Note: the PDK is modified. The flow below ran on IHP SG13G2 with a modified .lib file, in which the cells' delays, pin capacitances and power were randomly rescaled. The results are therefore not those of the original IHP SG13G2. The other PDK files (.lef, .gds, wire RC) are unchanged.

$ cat src/rtl/pci_stripe_pkg.sv
// Shared types for the lane striper: lane count, byte width and the FIFO word
// that carries one striped word plus its per-lane fill mask.
package pci_stripe_pkg;
  localparam int WIDTH = 8;
  localparam int LANES = 4;

  typedef logic [LANES-1:0] lane_mask_t;

  typedef struct packed {
    logic [LANES-1:0][WIDTH-1:0] data;
    lane_mask_t                  mask;
  } stripe_word_t;
endpackage

$ cat src/rtl/lane_striper_4l_if.sv
// Byte-stream input and 4-lane output bundle of the lane striper.
interface lane_striper_4l_if #(parameter int DEPTH = 4);
  import pci_stripe_pkg::*;

  logic [WIDTH-1:0]         data_in;
  logic                     valid_in;
  logic                     ready_in;
  logic                     flush;
  logic                     out_ready;
  logic [WIDTH-1:0]         lane_data0;
  logic [WIDTH-1:0]         lane_data1;
  logic [WIDTH-1:0]         lane_data2;
  logic [WIDTH-1:0]         lane_data3;
  logic                     lane_valid0;
  logic                     lane_valid1;
  logic                     lane_valid2;
  logic                     lane_valid3;
  logic [$clog2(DEPTH):0]   fifo_level;

  // Striper side
  modport slave (
    input  data_in, valid_in, flush, out_ready,
    output ready_in, lane_data0, lane_data1, lane_data2, lane_data3,
           lane_valid0, lane_valid1, lane_valid2, lane_valid3, fifo_level
  );

  // Upstream/downstream side
  modport master (
    output data_in, valid_in, flush, out_ready,
    input  ready_in, lane_data0, lane_data1, lane_data2, lane_data3,
           lane_valid0, lane_valid1, lane_valid2, lane_valid3, fifo_level
  );
endinterface

$ cat src/rtl/stripe_word_fifo.sv
// Synchronous FIFO of striped words. Writes while full and reads while empty
// are dropped internally, so the level can never leave 0..DEPTH.
module stripe_word_fifo
  import pci_stripe_pkg::*;
#(
  parameter int DEPTH = 4
) (
  input  logic                   clk_1,
  input  logic                   reset,
  input  logic                   push,
  input  stripe_word_t           wrWord,
  input  logic                   pop,
  output stripe_word_t           rdWord,
  output logic                   full,
  output logic                   empty,
  output logic [$clog2(DEPTH):0] level
);
  localparam int AW = $clog2(DEPTH);
  localparam int LW = AW + 1;

  stripe_word_t  mem [DEPTH];
  logic [AW-1:0] wrPtr;
  logic [AW-1:0] rdPtr;
  logic          doPush;
  logic          doPop;

  assign full   = (level == LW'(DEPTH));
  assign empty  = (level == '0);
  assign doPush = push & ~full;
  assign doPop  = pop & ~empty;
  assign rdWord = mem[rdPtr];

  // Storage, pointers (power-of-2 depth, so they wrap naturally) and occupancy
  always_ff @(posedge clk_1 or negedge reset) begin
    if (!reset) begin
      wrPtr <= '0;
      rdPtr <= '0;
      level <= '0;
      for (int i = 0; i < DEPTH; i++) mem[i] <= '0;
    end else begin
      if (doPush) begin
        mem[wrPtr] <= wrWord;
        wrPtr      <= wrPtr + 1'b1;
      end
      if (doPop) rdPtr <= rdPtr + 1'b1;
      case ({doPush, doPop})
        2'b10:   level <= level + 1'b1;
        2'b01:   level <= level - 1'b1;
        default: level <= level;
      endcase
    end
  end
endmodule

$ cat src/rtl/lane_striper_4l.sv
// Stripes a serial byte stream across 4 lanes: byte k lands on lane k mod 4.
// Completed (or flushed partial) words queue in a small FIFO and are presented
// on registered lane outputs whenever downstream is ready.
module lane_striper_4l
  import pci_stripe_pkg::*;
#(
  parameter int DEPTH = 4
) (
  input  logic clk_1,
  input  logic reset,
  lane_striper_4l_if.slave bus
);
  localparam int LW = $clog2(DEPTH) + 1;

  logic [1:0]                  lanePtr;
  logic [LANES-1:0][WIDTH-1:0] asmData;
  lane_mask_t                  asmMask;
  logic                        xfer;
  logic                        flushGo;
  logic                        push;
  logic                        fifoFull;
  logic                        fifoEmpty;
  logic [LW-1:0]               fifoLevel;
  stripe_word_t                pushWord;
  stripe_word_t                headWord;
  logic [LANES-1:0][WIDTH-1:0] laneData;
  lane_mask_t                  laneValid;

  // Full means level == DEPTH, so this is the level < DEPTH acceptance test.
  assign bus.ready_in   = ~fifoFull;
  assign bus.fifo_level = fifoLevel;

  assign xfer    = bus.valid_in & bus.ready_in;
  // A flush only closes a word that has at least one byte (held or arriving now).
  assign flushGo = bus.flush & bus.ready_in & ((lanePtr != 2'd0) | xfer);
  assign push    = (xfer & (lanePtr == 2'd3)) | flushGo;

  // Word written to the FIFO: assembly regs with the same-cycle byte merged in
  always_comb begin
    pushWord.data = asmData;
    pushWord.mask = asmMask;
    if (xfer) begin
      pushWord.data[lanePtr] = bus.data_in;
      pushWord.mask[lanePtr] = 1'b1;
    end
  end

  // Assembly: collect bytes lane by lane, clear everything once the word is pushed
  always_ff @(posedge clk_1 or negedge reset) begin
    if (!reset) begin
      lanePtr <= '0;
      asmData <= '0;
      asmMask <= '0;
    end else if (push) begin
      lanePtr <= '0;
      asmData <= '0;
      asmMask <= '0;
    end else if (xfer) begin
      asmData[lanePtr] <= bus.data_in;
      asmMask[lanePtr] <= 1'b1;
      lanePtr          <= lanePtr + 2'd1;
    end
  end

  stripe_word_fifo #(.DEPTH(DEPTH)) u_fifo (
    .clk_1  (clk_1),
    .reset  (reset),
    .push   (push),
    .wrWord (pushWord),
    .pop    (bus.out_ready),
    .rdWord (headWord),
    .full   (fifoFull),
    .empty  (fifoEmpty),
    .level  (fifoLevel)
  );

  // Output stage: load the head word on out_ready, blank when nothing is queued
  always_ff @(posedge clk_1 or negedge reset) begin
    if (!reset) begin
      laneData  <= '0;
      laneValid <= '0;
    end else if (bus.out_ready) begin
      if (!fifoEmpty) begin
        for (int i = 0; i < LANES; i++)
          laneData[i] <= headWord.mask[i] ? headWord.data[i] : '0;
        laneValid <= headWord.mask;
      end else begin
        laneData  <= '0;
        laneValid <= '0;
      end
    end
  end

  assign bus.lane_data0  = laneData[0];
  assign bus.lane_data1  = laneData[1];
  assign bus.lane_data2  = laneData[2];
  assign bus.lane_data3  = laneData[3];
  assign bus.lane_valid0 = laneValid[0];
  assign bus.lane_valid1 = laneValid[1];
  assign bus.lane_valid2 = laneValid[2];
  assign bus.lane_valid3 = laneValid[3];
endmodule
$ cat src/flat_wrapper.sv
// flat-port wrapper written by rule: the top's interface ports become plain ports
module lane_striper_4l_flat import pci_stripe_pkg::*;
#(
  parameter int DEPTH = 4
)
  (clk_1, reset, bus_data_in, bus_valid_in, bus_flush, bus_out_ready, bus_ready_in, bus_lane_data0, bus_lane_data1, bus_lane_data2, bus_lane_data3, bus_lane_valid0, bus_lane_valid1, bus_lane_valid2, bus_lane_valid3, bus_fifo_level);
  lane_striper_4l_if #(.DEPTH(DEPTH)) bus_i ();
  input  logic clk_1;
  input  logic reset;
  input wire logic [$bits(bus_i.data_in)-1:0] bus_data_in;
  input wire logic [$bits(bus_i.valid_in)-1:0] bus_valid_in;
  input wire logic [$bits(bus_i.flush)-1:0] bus_flush;
  input wire logic [$bits(bus_i.out_ready)-1:0] bus_out_ready;
  output wire logic [$bits(bus_i.ready_in)-1:0] bus_ready_in;
  output wire logic [$bits(bus_i.lane_data0)-1:0] bus_lane_data0;
  output wire logic [$bits(bus_i.lane_data1)-1:0] bus_lane_data1;
  output wire logic [$bits(bus_i.lane_data2)-1:0] bus_lane_data2;
  output wire logic [$bits(bus_i.lane_data3)-1:0] bus_lane_data3;
  output wire logic [$bits(bus_i.lane_valid0)-1:0] bus_lane_valid0;
  output wire logic [$bits(bus_i.lane_valid1)-1:0] bus_lane_valid1;
  output wire logic [$bits(bus_i.lane_valid2)-1:0] bus_lane_valid2;
  output wire logic [$bits(bus_i.lane_valid3)-1:0] bus_lane_valid3;
  output wire logic [$bits(bus_i.fifo_level)-1:0] bus_fifo_level;
  assign bus_i.data_in = bus_data_in;
  assign bus_i.valid_in = bus_valid_in;
  assign bus_i.flush = bus_flush;
  assign bus_i.out_ready = bus_out_ready;
  assign bus_ready_in = bus_i.ready_in;
  assign bus_lane_data0 = bus_i.lane_data0;
  assign bus_lane_data1 = bus_i.lane_data1;
  assign bus_lane_data2 = bus_i.lane_data2;
  assign bus_lane_data3 = bus_i.lane_data3;
  assign bus_lane_valid0 = bus_i.lane_valid0;
  assign bus_lane_valid1 = bus_i.lane_valid1;
  assign bus_lane_valid2 = bus_i.lane_valid2;
  assign bus_lane_valid3 = bus_i.lane_valid3;
  assign bus_fifo_level = bus_i.fifo_level;
  lane_striper_4l #(.DEPTH(DEPTH)) u_core (.clk_1(clk_1), .reset(reset), .bus(bus_i));
endmodule
$ cat config.mk
export PLATFORM = ihp-sg13g2
export DESIGN_NAME = lane_striper_4l_flat
export DESIGN_NICKNAME = d
export VERILOG_FILES = /design/src/rtl/pci_stripe_pkg.sv /design/src/rtl/lane_striper_4l_if.sv /design/src/rtl/stripe_word_fifo.sv /design/src/rtl/lane_striper_4l.sv /design/src/flat_wrapper.sv
export SDC_FILE = /design/constraint.sdc
export NUM_CORES = 1
export LEC_CHECK = 0
export BUFFER_PORTS_ARGS = -buffer_cell sg13g2_buf_4
export CAP_MARGIN = 5
export CORE_ASPECT_RATIO = 1.4
export CORE_MARGIN = 22
export CORE_UTILIZATION = 59
export CTS_BUF_LIST = sg13g2_buf_8
export CTS_CLUSTER_SIZE = 8
export DETAILED_ROUTE_END_ITERATION = 10
export GPL_ROUTABILITY_DRIVEN = 0
export LIB_FILES = /design/modified/sg13g2_stdcell_typ_1p20V_25C.lib
export PLACE_DENSITY = 0.86
export RECOVER_POWER = 25
export REMOVE_ABC_BUFFERS = 1
export SYNTH_ARGS = -nofsm -noshare
export SYNTH_HDL_FRONTEND = slang
export SYNTH_SLANG_ARGS = --single-unit
$ cat constraint.sdc
create_clock -name clk_1 -period 1.2 [get_ports clk_1]
set_input_delay 0.12 -clock clk_1 [delete_from_list [all_inputs] [get_ports clk_1]]
set_output_delay 0.12 -clock clk_1 [all_outputs]
set_load 0.05 [all_outputs]
$ cat ihp-sg13g2_excerpts/config.mk
# From ihp-sg13g2/config.mk (excerpt)
# A value set with ?= is a default, which the design's own settings replace.
export DONT_USE_CELLS += \
sg13g2_lgcp_1 \
sg13g2_sighold \
sg13g2_slgcp_1 \
sg13g2_dfrbp_2
export CORE_MARGIN ?= 17.5
export PLACE_DENSITY ?= 0.65
export MIN_ROUTING_LAYER    ?= Metal2
export MAX_ROUTING_LAYER    ?= Metal5
$ cat ihp-sg13g2_excerpts/tech.lef
# From ihp-sg13g2/lef/sg13g2_tech.lef (excerpt)
LAYER Metal1
  TYPE ROUTING ;
  DIRECTION HORIZONTAL ;
  PITCH 0.42 ;
  WIDTH 0.16 ;
END Metal1
LAYER Metal2
  TYPE ROUTING ;
  DIRECTION VERTICAL ;
  PITCH 0.48 ;
  WIDTH 0.20 ;
END Metal2
LAYER Metal3
  TYPE ROUTING ;
  DIRECTION HORIZONTAL ;
  PITCH 0.42 ;
  WIDTH 0.20 ;
END Metal3
LAYER Metal4
  TYPE ROUTING ;
  DIRECTION VERTICAL ;
  PITCH 0.48 ;
  WIDTH 0.20 ;
END Metal4
LAYER Metal5
  TYPE ROUTING ;
  DIRECTION HORIZONTAL ;
  PITCH 0.42 ;
  WIDTH 0.20 ;
END Metal5
# From ihp-sg13g2/lef/sg13g2_stdcell.lef (excerpt)
SITE CoreSite
  CLASS CORE ;
  SIZE 0.48 BY 3.78 ;
END CoreSite
$ cat ihp-sg13g2_excerpts/setRC.tcl
# From ihp-sg13g2/setRC.tcl (excerpt)
# Resistance in kohm and capacitance in pF, per um of wire. Final timing uses extracted values instead.
set_layer_rc -layer Metal2 -resistance 2.53519E-03 -capacitance 1.69121E-04
set_layer_rc -layer Metal3 -resistance 1.54329E-03 -capacitance 1.82832E-04
set_layer_rc -layer Metal4 -resistance 6.31424E-04 -capacitance 1.66454E-04
set_layer_rc -layer Metal5 -resistance 6.84051E-04 -capacitance 8.57431E-05
set_wire_rc -signal -resistance 2.07259E-03 -capacitance 1.73072E-04
set_wire_rc -clock -resistance 2.48603E-03 -capacitance 1.44812E-04
$ cat ihp-sg13g2_excerpts/modified/cells.lib
/* Modified .lib (not the original IHP SG13G2 values) */
/* Excerpt of the modified library that the flow read. It holds, for a selection of cell families,
   the type with the most instances after synthesis of the first run. It also covers part of the
   worst setup path after layout of the first run. Some of that path's arcs have their delay table,
   with only the index points near the path's slews and loads. Where several tables fit an arc's
   edges, the slowest sets its delay; tables that set no delay on this path are left out. Further
   tables are examples, with their first few index points only. Other cells, attributes and tables
   are omitted. */
/* /design/modified/sg13g2_stdcell_typ_1p20V_25C.lib (modified) */
library (sg13g2_stdcell_typ_1p20V_25C) {
  delay_model : table_lookup;
  capacitive_load_unit (1,pf);
  leakage_power_unit : "1pW";
  time_unit : "1ns";
  voltage_unit : "1V";
  nom_voltage : 1.2;
  power_lut_template (POWER_7x7ds1) {
    variable_1 : input_transition_time;
    variable_2 : total_output_net_capacitance;
  }
  lu_table_template (TIMING_DELAY_7x7ds1) {
    variable_1 : input_net_transition;
    variable_2 : total_output_net_capacitance;
  }
  power_lut_template (passive_POWER_7x1ds1) {
    variable_1 : input_transition_time;
  }
  cell (sg13g2_a221oi_1) {
    area : 14.5152;
    pin (Y) {
      direction : "output";
      function : "!((A1*A2)+(B1*B2)+C1)";
      timing () {
        related_pin : "A2";
        timing_sense : negative_unate;
        timing_type : combinational;
        when : "(A1 * B1 * !B2 * !C1)";
        cell_rise (TIMING_DELAY_7x7ds1) {
          index_1 ("0.0186, 0.0966, 0.174");
          index_2 ("0.0234, 0.039, 0.0648");
          values ( \
            "0.184602, 0.264195, 0.395644", \
            "0.202886, 0.282599, 0.414362", \
            "0.216469, 0.296309, 0.428081" \
          );
        }
      }
    }
    pin (A1) {
      direction : "input";
      capacitance : 0.00293688;
    }
    pin (A2) {
      direction : "input";
      capacitance : 0.00297245;
    }
    pin (B1) {
      direction : "input";
      capacitance : 0.00289528;
    }
    pin (B2) {
      direction : "input";
      capacitance : 0.00299038;
    }
    pin (C1) {
      direction : "input";
      capacitance : 0.00282734;
    }
  }
  cell (sg13g2_a22oi_1) {
    area : 10.8486;
    cell_leakage_power : 112.481;
    pin (Y) {
      direction : "output";
      function : "!((A1*A2)+(B1*B2))";
    }
    pin (A1) {
      direction : "input";
      capacitance : 0.00307257;
    }
    pin (A2) {
      direction : "input";
      capacitance : 0.00306473;
    }
    pin (B1) {
      direction : "input";
      capacitance : 0.00300749;
    }
    pin (B2) {
      direction : "input";
      capacitance : 0.00298524;
    }
  }
  cell (sg13g2_and2_1) {
    area : 9.072;
    cell_leakage_power : 86.6943;
    pin (X) {
      direction : "output";
      function : "(A*B)";
      timing () {
        related_pin : "A";
        timing_sense : positive_unate;
        timing_type : combinational;
        cell_rise (TIMING_DELAY_7x7ds1) {
          index_1 ("0.0186, 0.0966");
          index_2 ("0.001, 0.0234");
          values ( \
            "0.0450823, 0.0918558", \
            "0.0669713, 0.114407" \
          );
        }
      }
    }
    pin (A) {
      direction : "input";
      capacitance : 0.00292394;
    }
    pin (B) {
      direction : "input";
      capacitance : 0.00291654;
    }
  }
  cell (sg13g2_buf_1) {
    area : 7.2576;
    pin (X) {
      direction : "output";
      function : "A";
      timing () {
        related_pin : "A";
        timing_sense : positive_unate;
        timing_type : combinational;
        cell_rise (TIMING_DELAY_7x7ds1) {
          index_1 ("0.0186, 0.0966, 0.174, 0.3294");
          index_2 ("0.0234, 0.039, 0.0648");
          values ( \
            "0.0818736, 0.112813, 0.163881", \
            "0.105952, 0.136941, 0.18793", \
            "0.121253, 0.152184, 0.203258", \
            "0.14392, 0.174792, 0.225636" \
          );
        }
      }
    }
    pin (A) {
      direction : "input";
      capacitance : 0.00278397;
    }
  }
  cell (sg13g2_buf_4) {
    area : 14.5152;
    cell_leakage_power : 212.533;
    pin (X) {
      direction : "output";
      function : "A";
    }
    pin (A) {
      direction : "input";
      capacitance : 0.00455364;
    }
  }
  cell (sg13g2_dfrbpq_1) {
    area : 48.9888;
    cell_leakage_power : 306.31;
    pin (Q) {
      direction : "output";
      function : "IQ";
      timing () {
        related_pin : "CLK";
        timing_sense : non_unate;
        timing_type : rising_edge;
        cell_rise (TIMING_DELAY_7x7ds1) {
          index_1 ("0.0186, 0.0966");
          index_2 ("0.039, 0.0648, 0.108");
          values ( \
            "0.164221, 0.20878, 0.282896", \
            "0.187943, 0.232281, 0.306446" \
          );
        }
      }
    }
    pin (CLK) {
      direction : "input";
      capacitance : 0.00307434;
      internal_power () {
        rise_power (passive_POWER_7x1ds1) {
          index_1 ("0.0186, 0.0966");
          values ( \
            "0.0143608, 0.0138587" \
          );
        }
      }
    }
    pin (D) {
      direction : "input";
      capacitance : 0.00157578;
    }
    pin (RESET_B) {
      direction : "input";
      capacitance : 0.00564619;
    }
    ff (IQ,IQN) {
      clear : "RESET_B'";
      clocked_on : "CLK";
      next_state : "D";
    }
  }
  cell (sg13g2_inv_1) {
    area : 5.4432;
    cell_leakage_power : 74.3438;
    pin (Y) {
      direction : "output";
      function : "!(A)";
      timing () {
        related_pin : "A";
        timing_sense : negative_unate;
        timing_type : combinational;
        cell_rise (TIMING_DELAY_7x7ds1) {
          index_1 ("0.0186, 0.0966, 0.174");
          index_2 ("0.001, 0.0234, 0.039");
          values ( \
            "0.0131614, 0.054334, 0.0820077", \
            "0.0254934, 0.0815226, 0.110299", \
            "0.031654, 0.103059, 0.135192" \
          );
        }
      }
    }
    pin (A) {
      direction : "input";
      capacitance : 0.0029248;
    }
  }
  cell (sg13g2_mux2_1) {
    area : 18.144;
    cell_leakage_power : 147.803;
    pin (X) {
      direction : "output";
      function : "(!S*A0)+(S*A1)";
      timing () {
        related_pin : "A0";
        timing_sense : positive_unate;
        timing_type : combinational;
        cell_rise (TIMING_DELAY_7x7ds1) {
          index_1 ("0.0186, 0.0966");
          index_2 ("0.001, 0.0234, 0.039");
          values ( \
            "0.0412141, 0.0780547, 0.101211", \
            "0.0597405, 0.0967547, 0.119962" \
          );
        }
      }
      internal_power () {
        related_pin : "S";
        rise_power (POWER_7x7ds1) {
          index_1 ("0.0186, 0.0966, 0.174");
          index_2 ("0.001, 0.0234, 0.039");
          values ( \
            "0.010166, 0.0105923, 0.0106231", \
            "0.0100637, 0.0104683, 0.0105337", \
            "0.0100287, 0.0103541, 0.0104231" \
          );
        }
      }
    }
    pin (A0) {
      direction : "input";
      capacitance : 0.00305861;
    }
    pin (A1) {
      direction : "input";
      capacitance : 0.00317307;
    }
    pin (S) {
      direction : "input";
      capacitance : 0.00555534;
    }
  }
  cell (sg13g2_nand2_1) {
    area : 7.2576;
    cell_leakage_power : 44.6851;
    pin (Y) {
      direction : "output";
      function : "!(A*B)";
      timing () {
        related_pin : "A";
        timing_sense : negative_unate;
        timing_type : combinational;
        cell_rise (TIMING_DELAY_7x7ds1) {
          index_1 ("0.0186, 0.0966");
          index_2 ("0.001, 0.0234, 0.039");
          values ( \
            "0.0170385, 0.0651452, 0.097572", \
            "0.0327792, 0.0971347, 0.130718" \
          );
        }
      }
    }
    pin (A) {
      direction : "input";
      capacitance : 0.00279935;
    }
    pin (B) {
      direction : "input";
      capacitance : 0.00288878;
    }
  }
  cell (sg13g2_nor2_2) {
    area : 10.8864;
    pin (Y) {
      direction : "output";
      function : "!(A+B)";
      timing () {
        related_pin : "B";
        timing_sense : negative_unate;
        timing_type : combinational;
        cell_fall (TIMING_DELAY_7x7ds1) {
          index_1 ("0.0966, 0.174");
          index_2 ("0.0234, 0.039");
          values ( \
            "0.0705103, 0.0886464", \
            "0.0914198, 0.114618" \
          );
        }
      }
    }
    pin (A) {
      direction : "input";
      capacitance : 0.00795055;
    }
    pin (B) {
      direction : "input";
      capacitance : 0.00767792;
    }
  }
  cell (sg13g2_nor2b_1) {
    area : 9.072;
    cell_leakage_power : 92.4832;
    pin (Y) {
      direction : "output";
      function : "!(A+!B_N)";
      timing () {
        related_pin : "A";
        timing_sense : negative_unate;
        timing_type : combinational;
        cell_fall (TIMING_DELAY_7x7ds1) {
          index_1 ("0.0966, 0.174");
          index_2 ("0.001, 0.0234");
          values ( \
            "0.0348942, 0.0970283", \
            "0.0441299, 0.124862" \
          );
        }
      }
    }
    pin (A) {
      direction : "input";
      capacitance : 0.00400517;
    }
    pin (B_N) {
      direction : "input";
      capacitance : 0.00310432;
    }
  }
  cell (sg13g2_o21ai_1) {
    area : 9.072;
    cell_leakage_power : 148.169;
    pin (Y) {
      direction : "output";
      function : "!((A1+A2)*B1)";
      timing () {
        related_pin : "A1";
        timing_sense : negative_unate;
        timing_type : combinational;
        cell_rise (TIMING_DELAY_7x7ds1) {
          index_1 ("0.0186, 0.0966");
          index_2 ("0.001, 0.0234, 0.039");
          values ( \
            "0.0588205, 0.196792, 0.291266", \
            "0.0839065, 0.225308, 0.320031" \
          );
        }
      }
      internal_power () {
        related_pin : "B1";
        rise_power (POWER_7x7ds1) {
          index_1 ("0.0186, 0.0966");
          index_2 ("0.001, 0.0234");
          values ( \
            "0.00127734, 0.0016647", \
            "0.00116167, 0.00148667" \
          );
        }
      }
    }
    pin (A1) {
      direction : "input";
      capacitance : 0.00313554;
    }
    pin (A2) {
      direction : "input";
      capacitance : 0.00310676;
    }
    pin (B1) {
      direction : "input";
      capacitance : 0.00298496;
    }
  }
  cell (sg13g2_xnor2_1) {
    area : 14.5152;
    cell_leakage_power : 130.494;
    pin (Y) {
      direction : "output";
      function : "!(A^B)";
      timing () {
        related_pin : "A";
        timing_sense : non_unate;
        timing_type : combinational;
        cell_rise (TIMING_DELAY_7x7ds1) {
          index_1 ("0.0186, 0.0966");
          index_2 ("0.001, 0.0234, 0.039");
          values ( \
            "0.0516763, 0.177094, 0.26253", \
            "0.0778409, 0.207654, 0.293435" \
          );
        }
      }
    }
    pin (A) {
      direction : "input";
      capacitance : 0.00674615;
    }
    pin (B) {
      direction : "input";
      capacitance : 0.00610597;
    }
  }
}
(results with the modified .lib)
Word level (Yosys, flattened, before mapping) --
Cells that the tools add are included.
Operators by class: add/subtract/negate cells 5, equal/unequal tests 4, mux-type cells 25, reduce and logical (&&, ||, !) cells 6, bitwise operators 13, magnitude comparators 5
Operators with widths (count):
- bitwise mux 144 bit | 1
- 2-to-1 mux 36 bit | 4
- 2-to-1 mux 32 bit | 3
- binary-select mux 36 bit (select 2 bit) | 1
- demux 36 bit (select 2 bit) | 1
- 2-to-1 mux 8 bit | 5
- bitwise mux 32 bit | 1
- demux 8 bit (select 2 bit) | 1
- 2-to-1 mux 4 bit | 3
- adder 2 x 1 -> 2 bit, second input constant | 3
- AND 1 bit | 6
- greater-or-equal comparator 3 bit, second input constant | 2
- inverter 2 -> 3 bit | 2
- one-hot mux 3 bit (2 select lines) | 1
- nonzero test 2 bit | 3
- == test 2 bit, second input constant | 2
- 2-to-1 mux 2 bit | 2
- OR 4 bit | 1
- adder 3 x 1 -> 3 bit, second input constant | 1
- == test 3 bit, second input constant | 1
- zero test 3 bit | 1
- less-than comparator 2 x 3 -> 1 bit, second input constant | 1
- less-than comparator 3 x 1 -> 1 bit, second input constant | 1
- subtractor 3 x 1 -> 3 bit, second input constant | 1
- other kinds (7) | 10
Word-level totals: input bits 13, word-level logic and storage cells 92, register bits 225, output and inout bits 40

Longest topological paths before layout --
Gate-level depths: netlist of the first run.
depth in word-level cells 9, depth in mapped cells 10, mapped depth without buffers 6

Modules after synthesis --
A second synthesis of the first run with hierarchy kept.
Unflattened totals: cell total of the unflattened synthesis 706, area total of the unflattened synthesis 18666.5 um2
Modules (own cells, without submodules):
- stripe_word_fifo | times used 1, area each 12639.1 um2, cells each 399, sequential area each 7397.3 um2
- lane_striper_4l | times used 1, area each 6027.4 um2, cells each 307, sequential area each 3625.2 um2

Worst setup path after synthesis of the first run --
Ideal clock, no wire load.
kind reg2reg, start point reg u_core.u_fifo.level[0], end point reg u_core.asmData[7] (netlist bit), clock period less this slack 0.876 ns, setup time 0.074 ns, required time 1.126 ns, path buffers 2, cell stages (with the launch flop) 9, slack 0.324 ns, data arrival time 0.803 ns, cell sequence dfrbpq_1 > buf_16 > nor2_2 > and2_2 > inv_2 > nand3_1 > buf_8 > mux2_2 > nor2b_1
On the way: longest elaborated chain between the ends 7, elaborated cells between the ends (all ways) 10, classes of those cells eq/ne: 1; mux: 1; bitwise: 7; reduce/logical: 1
RTL lines:
- start: declaration | line stripe_word_fifo.sv:16 | output logic [$clog2(DEPTH):0] level
- start signal: assignment | line stripe_word_fifo.sv:47 | 2'b10: level <= level + 1'b1;
- start signal: assignment | line stripe_word_fifo.sv:48 | 2'b01: level <= level - 1'b1;
- start signal: assignment | line stripe_word_fifo.sv:49 | default: level <= level;
- == test 3 bit * | line stripe_word_fifo.sv:27 | assign full = (level == LW'(DEPTH));
- inverter 1 bit * | line lane_striper_4l.sv:30 | assign bus.ready_in = ~fifoFull;
- named net bus_ready_in | line flat_wrapper.sv:14 | output wire logic [$bits(bus_i.ready_in)-1:0] bus_ready_in;
- AND 1 bit | line lane_striper_4l.sv:33 | assign xfer = bus.valid_in & bus.ready_in;
- OR 1 bit | line lane_striper_4l.sv:35 | assign flushGo = bus.flush & bus.ready_in & ((lanePtr != 2'd0) | xfer);
- AND 1 bit | line lane_striper_4l.sv:35
- OR 1 bit | line lane_striper_4l.sv:36 | assign push = (xfer & (lanePtr == 2'd3)) | flushGo;
- 2-to-1 mux 32 bit / nonzero test 2 bit (equally long branches)
- end signal: indexed assignment | line lane_striper_4l.sv:59 | asmData[lanePtr] <= bus.data_in;
- end: declaration | line lane_striper_4l.sv:16 | logic [LANES-1:0][WIDTH-1:0] asmData;
The timed path passes the listed nets; every way through them passes the cells marked *. A chain may end at the register's enable or synchronous reset.

Worst setup path in the final report of the first run --
start point reg u_core.u_fifo.level[1], end point reg u_core.asmData[30] (netlist bit)
On the way: longest elaborated chain between the ends 7, elaborated cells between the ends (all ways) 10, classes of those cells eq/ne: 1; mux: 1; bitwise: 7; reduce/logical: 1
RTL lines (line):
- == test 3 bit * | stripe_word_fifo.sv:27
- inverter 1 bit * | lane_striper_4l.sv:30
- AND 1 bit | lane_striper_4l.sv:33
- OR 1 bit | lane_striper_4l.sv:35
- AND 1 bit | lane_striper_4l.sv:35
- OR 1 bit | lane_striper_4l.sv:36
- 2-to-1 mux 32 bit / nonzero test 2 bit (equally long branches)
Mark *: on every way between the ends. The rest lies on a longest branch, timed or not.

Cells and area after synthesis of the first run, for the excerpt's cell types --
Cells by type:
- dfrbpq_1 | count 225, total area 11022.5 um2
- mux2_1 | count 149, total area 2703.5 um2
- o21ai_1 | count 49, total area 444.5 um2
- inv_1 | count 46, total area 250.4 um2
- nand2_1 | count 43, total area 312.1 um2
- a22oi_1 | count 36, total area 390.5 um2
- nor2b_1 | count 20, total area 181.4 um2
- buf_4 | count 15, total area 217.7 um2
- buf_1 | count 10, total area 72.6 um2
- xnor2_1 | count 4, total area 58.1 um2
- nor2_2 | count 2, total area 21.8 um2
- and2_1 | count 2, total area 18.1 um2
- a221oi_1 | count 1, total area 14.5 um2
- other types (19) | count 123, total area 2449.4 um2
- all cells | count 725, total area 18157.2 um2

Slew, load and delay along the final worst setup path of the first run --
Loads are pin plus wire capacitance. Wire resistance can move a delay away from a plain table lookup.
Start of the path: kind reg2reg, clock arrival at the launching flip-flop 0.1863 ns
Arc by arc:
- dfrbpq_1 | arc CLK to Q, edges rise to rise, input wire delay 0.0000 ns, input slew 0.0214 ns, fanout 6, load 0.0423 pF, cell delay 0.1704 ns
- nor2_2 | arc B to Y, edges rise to fall, input wire delay 0.0001 ns, input slew 0.1093 ns, fanout 6, load 0.0253 pF, cell delay 0.0760 ns
- a221oi_1 | arc A2 to Y, edges fall to rise, input wire delay 0.0004 ns, input slew 0.0506 ns, fanout 5, load 0.0279 pF, cell delay 0.2150 ns
- buf_1 | arc A to X, edges rise to rise, input wire delay 0.0005 ns, input slew 0.2320 ns, fanout 5, load 0.0316 pF, cell delay 0.1455 ns
- buf_1 | arc A to X, edges rise to rise, input wire delay 0.0007 ns, input slew 0.0961 ns, fanout 7, load 0.0386 pF, cell delay 0.1358 ns
- buf_1 | arc A to X, edges rise to rise, input wire delay 0.0004 ns, input slew 0.1155 ns, fanout 8, load 0.0532 pF, cell delay 0.1679 ns
- nor2b_1 | arc A to Y, edges rise to fall, input wire delay 0.0003 ns, input slew 0.1569 ns, fanout 1, load 0.0065 pF, cell delay 0.0609 ns
End of the path: data arrival time 1.1604 ns, required time 1.3119 ns, slack 0.1515 ns

(results with the modified .lib)
==> results by group, run 1 <==
Run status
  – Run status: completed

Power
  – Final Power: between 20 and 30 mW
  – Power per cell area: between 1000 and 1500 nW/um^2
  – Leakage dissipation: 487 nW
  – Worst VDD drop: approximately 14 mV

Placement
  – DP Wirelength: 23.2 mm
  – # placed instances: 838
  – I/O Buffers: 52
  – Place WS: 0.151 ns

STA
  – Worst clock skew: between 0.006 and 0.007 ns
  – RSZ-0062 raised after global routing: no
  – Slew Limit Fails: 0
  – TNS Setup: 0 ns
  – Tmin final: roughly 1.0 ns
  – Post-route setup slack: 0.152 ns
  – Final setup violation count: 0
  – Max Fclk: between 900 and 1000 MHz
  – Crit share post-route: between 80% and 90%
  – Pins over their fanout limit: 0
  – Worst-Margin Slew: ~0.36 ns
  – Slew HR: a little under nine tenths
  – Fin. Hold Viols: 0

Setup path
  – Worst EP required: around 1.3 ns
  – Crit path top cell by count: buf_1
  – Critical Path Max Stage Delay: ~0.22 ns
  – RR Startpoint: u_core.u_fifo.level[1]
  – Crit-path cells: nor2_2 > a221oi_1 > buf_1 > buf_1 > buf_1 > nor2b_1
  – Buf/Inv on CP: 3
  – Reg2reg end: u_core.asmData[30]
  – Reg2Reg Setup Slack: roughly 0.15 ns
  – Startpoint types: flop
  – Register-to-Register Path Depth: 6
  – CP Capture Type: flop
  – Crit Path Class: flop to flop
  – Critical Path Fanout Max: 8
  – Slowest cell on crit path: a221oi_1
  – Critical path arrival: 1.16 ns
  – CP delay by family, top: buffers and inverters

Min path
  – Hold_sp: bus_data_in[6]
  – Hold Path End: u_core.asmData[6]
  – Hold Path Class: input pin to flop
  – WHS Path Cells: 2

Clocking
  – CTS tree: built
  – Post-CTS sizing: 0
  – Num CTS Buffers: 38
  – Clock-pin transition on the worst setup and hold timing paths: about 0.020 ns
  – Clock Sinks: between 200 and 250
  – Hold Buf Count CTS: 0
  – H-Tree Depth: 3
  – Clock Latency Late Sink: 0.19 ns
  – Clk buf depth: 3
  – Root buffer cell: buf_8
  – Post-CTS Setup Bufs: 0

Global routing
  – First-pass GRT wire length: about 50 mm
  – Initial antenna violation count: 0
  – Largest net degree at the start of global routing: 9
  – Grt Metal2 use: about a quarter
  – GR Overflow Total: 0
  – Overall global routing resource usage: around 8.7%
  – Vias in the first global route: ~6600
  – Metal4 Use GR: 0.0187%
  – Global routing's busiest layer: Metal2
  – Metal3 usage: roughly an eighth

Detailed routing
  – Post-DR wirelength/cell: 35.0 um
  – Drt total wl: ~31 mm
  – Remaining DRCs: 0
  – Via count: 6323
  – DR pass1 iterations: 4
  – Vias per cell: ~7
  – Remaining antenna violation count: 0
  – Number of DRC markers in iteration 0: around 350

Cells and area
  – Ant diodes: 0
  – Commonest non-fill, non-tap cell in the layout: dfrbpq_1
  – Post-Layout Cell Count: 881
  – Share of layout cells above drive strength 1: about an eighth
  – Final nets: 891
  – Commonest cells after routing, fill and taps aside: 225 x dfrbpq_1, 149 x mux2_1, 101 x buf_1, 51 x buf_4, 49 x o21ai_1
  – Area grow syn2layout: 10.2%

Floorplan
  – Starting Density: between 60% and 70%
  – Top-Level Pins: 53
  – N_taps: 0
  – Die Area: approximately 48000 sq um
  – Die W: approximately 190 um
  – DIE HEIGHT: between 200 and 300 um
  – Row Count: 54
  – Core ar.: between 30000 and 40000 sq um

Synth
  – Syn Area/Cell: 25.0 sq um
  – Synth warn: 1
  – Synthesized area: approximately 18000 sq um
  – Yosys reg bits: 225
  – Post-Syn Instances: 725
  – Post-synthesis sequential area ratio: 60.7%
  – Primary FF master, synth: dfrbpq_1
  – Netlist cell types: 32

Flow run
  – Max-cap viol count: 0
==> stage by stage <==
stage	util, %	hold slack (ns)	cell area [sq um]
6_report	66.3	0.0740	20000
3_3_place_gp	63.1	0.175	19000
2_1_floorplan	-	0.170	17400
5_1_grt	66.3	0.0561	20000
4_1_cts	66.4	0.0523	20000
3_5_place_dp	63.1	0.177	19000
==> cell usage after synthesis (8+ instances only) <==
library cell / number / area share, %
mux2_1: 149 / 15
mux4_1: 36 / 7.6
inv_1: 46 / 1.4
nor2b_1: 20 / 1.0
a21oi_1: 8 / 0.40
a21o_1: 12 / 0.84
nor2_1: 13 / 0.52
dfrbpq_1: 225 / 61
buf_8: 11 / 1.4
nand2_1: 43 / 1.7
buf_2: 13 / 0.65
o21ai_1: 49 / 2.4
buf_1: 10 / 0.40
a22oi_1: 36 / 2.2
buf_4: 15 / 1.2
==> report_power, final <==
group	internal, mW	switching, mW
Combinational	3.30	2.39
Clock	2.32	2.02
Sequential	16.6	0.837
==> sequential cells by signal, summed over array words and instances, names as in the netlist <==
name	flops
u_core.bus.lane_data1	8
u_core.u_fifo.mem	144
u_core.laneValid	4
u_core.u_fifo.rdPtr	2
u_core.lanePtr	2
u_core.bus.lane_data2	8
u_core.u_fifo.wrPtr	2
u_core.asmData	32
u_core.asmMask	4
u_core.u_fifo.level	3
u_core.bus.lane_data0	8
u_core.bus.lane_data3	8
==> logic make-up after synthesis <==
| kind of cell | count (synthesis) | share of synthesized area, % |
|---|---|---|
| xor+xnor | 7 | 0.560 |
| compound gates | 106 | 5.92 |
| mux | 186 | 22.6 |
| simple gates | 104 | 4.92 |
| flops | 225 | 60.7 |
| buf+inv | 97 | 5.35 |
==> cell type report <==
class | instances | area, sq um
clock buffer | 41 | 967
multi-input combinational | 403 | 6170
timing repair buffer | 163 | 1570
inverter | 47 | 258
clock inverter | 2 | 23.6
fill | 1286 | 10200
sequential | 225 | 11000
==> routing by layer <==
metal	up-vias	wire length, um
Metal4	0	730
Metal5	-	0
Metal2	3074	17700
Metal1	3114	-
Metal3	135	12400
==> how the worst max path moves through the flow <==
stage,slack [ns],depth (start not counted),start,to
final,0.15,6,u_core.u_fifo.level[1],u_core.asmData[30]
after global routing,0.05,6,u_core.u_fifo.level[1],u_core.asmData[30]
after CTS,0.16,6,u_core.u_fifo.level[1],u_core.u_fifo.mem[38]
after detailed placement,0.15,8,bus_valid_in,u_core.u_fifo.mem[38]
after global placement,0.24,8,bus_valid_in,u_core.asmData[29]
after floorplan,-1.12,4,u_core.u_fifo.level[0],u_core.u_fifo.mem[72]
(Power assumes the default switching activity.)
==> run 2, diff against run 1 <==
CTS_BUF_LIST = default   (was sg13g2_buf_8)
(results with the modified .lib)
==> results by group, run 2 (synthesized netlist as in run 1, its figures left out) <==
Power
  – Portion of total power attributed to sequential cells: between 50% and 60%
  – Switch share: 19.1%
  – Logic gate share of total power: 19.1%
  – Psw: around 5.7 mW
  – Leakage dissipation: approximately 480 nW
  – Pint: between 20 and 25 mW
  – Clk pwr share: between 20% and 30%
  – Power per cell area: 1440 nW/um^2
  – Final Power: 29.8 mW
  – Worst VDD drop: a little under 10 mV

Global routing
  – Vias in the first global route: 6653
  – Initial antenna violation count: 0
  – First-pass GRT wire length: just under 50 mm
  – GR Overflow Total: 0
  – Overall global routing resource usage: ~9%
  – Largest net degree at the start of global routing: 9

Setup path
  – Slowest cell on crit path: a221oi_1
  – Critical Path Max Stage Delay: 0.22 ns
  – Critical path arrival: about 1.2 ns
  – CP delay by family, top: compound AO/OA/AOI/OAI gates
  – Critical Path Fanout Max: 8
  – Worst EP required: 1.32 ns
  – Reg2reg end: u_core.u_fifo.mem[38]
  – Worst path depth: 6
  – CP Capture Type: flop
  – Buf/Inv on CP: 2
  – Startpoint types: flop
  – Register-to-Register Path Depth: 6
  – Crit Path Class: flop to flop
  – Crit-path cells: nor2_2 > a221oi_1 > nand3b_1 > buf_2 > buf_1 > o21ai_1
  – Reg2Reg Setup Slack: between 0.1 and 0.15 ns
  – RR Startpoint: u_core.u_fifo.level[1]

STA
  – Slew HR: a little under nine tenths
  – Pins over their fanout limit: 0
  – RSZ-0062 raised after global routing: no
  – Tmin final: 1.06 ns
  – Final setup violation count: 0
  – Max Fclk: ~950 MHz
  – Hold WS: roughly 0.063 ns
  – Worst-Margin Slew: roughly 0.36 ns
  – TNS Setup: 0 ns
  – Fin. Hold Viols: 0
  – Worst clock skew: about 0.0050 ns
  – Crit share post-route: about nine tenths
  – Slew Limit Fails: 0

Floorplan
  – N_taps: 0
  – Die W: ~190 um
  – Row Count: 54
  – DIE HEIGHT: approximately 250 um
  – Die Area: a little under 50000 sq um
  – Core ar.: roughly 30000 sq um
  – Starting Density: 60.2%
  – Top-Level Pins: 53

Detailed routing
  – Number of DRC markers in iteration 0: ~390
  – Vias per cell: around 7.2
  – DR pass1 iterations: 4
  – WL Metal3: approximately 12 mm
  – Post-DR wirelength/cell: about 36 um
  – Remaining antenna violation count: 0
  – Via count: 6378
  – Metal2 wire length: 17.6 mm
  – Metal4 Wirelength: 1.44 mm
  – Remaining DRCs: 0
  – Drt total wl: 31.6 mm

Min path
  – Hold Path Class: input pin to flop
  – Hold Path End: u_core.asmData[6]
  – WHS Path Cells: 2
  – Hold_sp: bus_data_in[6]

Flow run
  – Max-cap viol count: 0

Cells and area
  – Final nets: 891
  – Ant diodes: 0
  – Top Registers: u_core.u_fifo.mem: 144 flops, u_core.asmData: 32 flops
  – Area grow syn2layout: 14.2%
  – Max reg flops: between 100 and 150
  – Share of layout cells above drive strength 1: between 10% and 20%
  – Biggest register: u_core.u_fifo.mem
  – Commonest non-fill, non-tap cell in the layout: dfrbpq_1
  – Post-Layout Cell Count: 881
  – Commonest cells after routing, fill and taps aside: 225 x dfrbpq_1, 149 x mux2_1, 101 x buf_1, 51 x buf_4, 49 x o21ai_1

Clocking
  – Clock Latency Late Sink: about 0.20 ns
  – Root buffer cell: buf_8
  – CTS tree: built
  – Hold Buf Count CTS: 0
  – Num CTS Buffers: 38
  – Clk buf depth: 3
  – H-Tree Depth: 3
  – Post-CTS sizing: 0
  – Post-CTS Setup Bufs: 0
  – Clock-pin transition on the worst setup and hold timing paths: ~0.02 ns
  – Clock Sinks: ~230

Placement
  – DP Wirelength: around 23 mm
  – # placed instances: 838
  – I/O Buffers: 52

Run status
  – Run status: completed
## run 2: changes by cell type in the layout (fill, tap and decap cells not counted)
cell / previous run / this run
buf_2: 11 / 12
inv_8: 1 / 0
inv_1: 47 / 46
buf_8: 41 / 9
buf_16: 0 / 33
## run 2: power groups by stage
stage	Clock (mW)	Combinational (mW)	Sequential (mW)
final	6.60	5.71	17.5
after detailed placement	0	5.66	17.6
after global routing	6.87	6.02	17.6
after CTS	6.61	5.73	17.5
after global placement	0	5.51	17.5
after floorplan	0	3.85	18.0
## run 2: layer usage
metal	GRT usage [%]	vias up	part of all wire (%)
Metal1	-	3114	-
Metal2	24.7	3069	56
Metal3	12.1	193	40
Metal4	0.308	2	4.6
Metal5	0	-	0.038
## run 2: worst max-delay path by stage
stage | startpoint | end
floorplan | u_core.u_fifo.level[0] | u_core.u_fifo.mem[72]
global placement | bus_valid_in | u_core.asmData[29]
detailed placement | bus_valid_in | u_core.u_fifo.mem[38]
CTS | u_core.u_fifo.level[1] | u_core.u_fifo.mem[38]
global route | u_core.u_fifo.level[1] | u_core.asmData[30]
finish | u_core.u_fifo.level[1] | u_core.u_fifo.mem[38]
## run 2: final cells by class
class / instances / area, sq um
Sequential cell: 225 / 11000
Fill cell: 1206 / 9440
Timing Repair Buffer: 163 / 1570
Multi-Input combinational cell: 403 / 6170
Inverter: 47 / 258
Clock buffer: 43 / 1720
## run 2: worst reg2reg max path: cells and delay by family, from the launching register on
kind,cells,stage delay [ns]
compound gates,2,0.35
buf+inv,2,0.24
simple gates,2,0.21
flops,1,0.17
## run 2: metrics by stage
stage	instance area (sq um)	utilization (%)	worst slack [ns]
after floorplan	17400	-	-1.12
after detailed placement	19000	63.1	0.151
after CTS	20800	68.8	0.161
after global routing	20700	68.7	0.0406
after global placement	19000	63.1	0.243
final	20700	68.7	0.143
==> run 3, diff against run 2 <==
REMOVE_ABC_BUFFERS = default   (was 1)
SETUP_SLACK_MARGIN = 0.3   (was default)
(results with the modified .lib)
==> results by group, run 3 (synthesized netlist as in run 1, its figures left out) <==
Detailed routing
  – Number of DRC markers in iteration 0: 414
  – Post-DR wirelength/cell: approximately 36 um
  – DR pass1 iterations: 5
  – Drt total wl: about 32 mm
  – Vias per cell: between 7 and 8
  – Remaining antenna violation count: 0
  – Remaining DRCs: 0
  – Via count: roughly 6500

Global routing
  – Vias in the first global route: 6681
  – First-pass GRT wire length: about 50 mm
  – GR Overflow Total: 0
  – Overall global routing resource usage: approximately 9%
  – Largest net degree at the start of global routing: 9
  – Initial antenna violation count: 0

STA
  – Hold WS: about 0.06 ns
  – Pins over their fanout limit: 0
  – Final setup violation count: 0
  – Max Fclk: about 1200 MHz
  – Tmin final: about 0.87 ns
  – Post-route setup slack: ~0.33 ns
  – Slew HR: 90.9%
  – Slew Limit Fails: 0
  – Worst-Margin Slew: 0.227 ns
  – RSZ-0062 raised after global routing: yes
  – Fin. Hold Viols: 0
  – TNS Setup: 0 ns
  – Crit share post-route: 72.5%
  – Worst clock skew: around 0.0056 ns

Cells and area
  – Share of layout cells above drive strength 1: between 10% and 20%
  – Commonest non-fill, non-tap cell in the layout: dfrbpq_1
  – Ant diodes: 0
  – Final nets: ~900
  – Area grow syn2layout: 15.4%
  – Max reg flops: approximately 140
  – Post-Layout Cell Count: between 800 and 900
  – Biggest register: u_core.u_fifo.mem
  – Commonest cells after routing, fill and taps aside: 222 x dfrbpq_1, 149 x mux2_1, 80 x buf_1, 69 x buf_4, 49 x o21ai_1
  – Top Registers: u_core.u_fifo.mem: 144 flops, u_core.asmData: 32 flops

Power
  – Worst VDD drop: between 10 and 15 mV
  – Leakage dissipation: 476 nW
  – Power per cell area: ~1400 nW/um^2
  – Final Power: 30.0 mW

Clocking
  – Clock Sinks: approximately 230
  – Clock-pin transition on the worst setup and hold timing paths: 0.02 ns
  – Clock Latency Late Sink: 0.21 ns
  – H-Tree Depth: 3
  – Num CTS Buffers: 38
  – Root buffer cell: buf_8
  – Clk buf depth: 3
  – CTS tree: built

Placement
  – Place WS: about 0.16 ns
  – DP Wirelength: around 23 mm
  – # placed instances: 833
  – I/O Buffers: 52

Floorplan
  – Top-Level Pins: 53
  – N_taps: 0
  – Die Area: about 48000 sq um
  – Core ar.: 30200 sq um
  – Die W: around 190 um
  – Starting Density: 60.2%
  – DIE HEIGHT: approximately 250 um
  – Row Count: between 50 and 60

Setup path
  – CP delay by family, top: buffers and inverters
  – Crit path top cell by count: buf_2
  – Critical Path Max Stage Delay: around 0.14 ns
  – Slowest cell on crit path: dfrbpq_2
  – Crit-path cells: nand3_1 > a221oi_1 > buf_2 > nand3b_1 > buf_4 > buf_2 > o21ai_1
  – Critical Path Fanout Max: 8
  – Startpoint types: flop
  – Critical path origin: u_core.lanePtr[1]
  – CP Capture Type: flop
  – Critical path arrival: ~0.99 ns
  – Buf/Inv on CP: 3
  – Crit Path Class: flop to flop
  – RR Startpoint: u_core.lanePtr[1]
  – Worst EP required: 1.32 ns

Flow run
  – Max-cap viol count: 0

Min path
  – Hold Path Class: input pin to flop
  – Hold_sp: bus_data_in[1]

Run status
  – Run status: completed

Synth
  – Synthesized Nets: about 740
[run 3: metal layers]
metal / wire length [um] / share of wire (%) / track usage (%) / vias up
Metal1: - / - / - / 3129
Metal2: 18500 / 58 / 25.7 / 3151
Metal3: 12000 / 37 / 11.5 / 214
Metal4: 1540 / 4.8 / 0.551 / 0
Metal5: 0 / 0 / 0 / -
[run 3: per-stage QoR]
step | instance area, sq um | util, %
floorplan | 18200 | -
global route | 21000 | 69.4
finish | 21000 | 69.4
detailed placement | 19000 | 63.1
global placement | 19000 | 63.1
CTS | 20900 | 69.1
[run 3: timing repair]
item | in CTS | in global routing
hold buffers | 0 | 0
cloned | 0 | 0
setup buffers | 8 | 3
pin swaps | 3 | 0
gates resized for setup | 13 | 27
endpoints found under the hold margin | 0 | 0
setup endpoints to repair | 176 | 157
[run 3: worst paths after layout]
path,to,slack (ns),cells past startpoint
min in group asynchronous,u_core.u_fifo.mem[2],0.25,2
worst min register to register,u_core.asmData[30],0.18,1
max in group asynchronous,u_core.u_fifo.mem[17],0.49,4
worst max-delay path,u_core.u_fifo.mem[72],0.33,7
worst max register to register,u_core.u_fifo.mem[72],0.33,7
worst min-delay path,u_core.asmData[1],0.06,2
[run 3: area by class of cell]
type,instances,area [sq um]
repair buffers,169,1780
flip-flops and latches,225,11000
multi-input cells,403,6170
clock buffers,43,1720
fillers,1149,9220
inverters,47,258
[run 3: where the power goes]
group | internal, mW | switching [mW]
Clock | 4.16 | 2.46
Sequential | 16.7 | 0.820
Combinational | 3.42 | 2.45
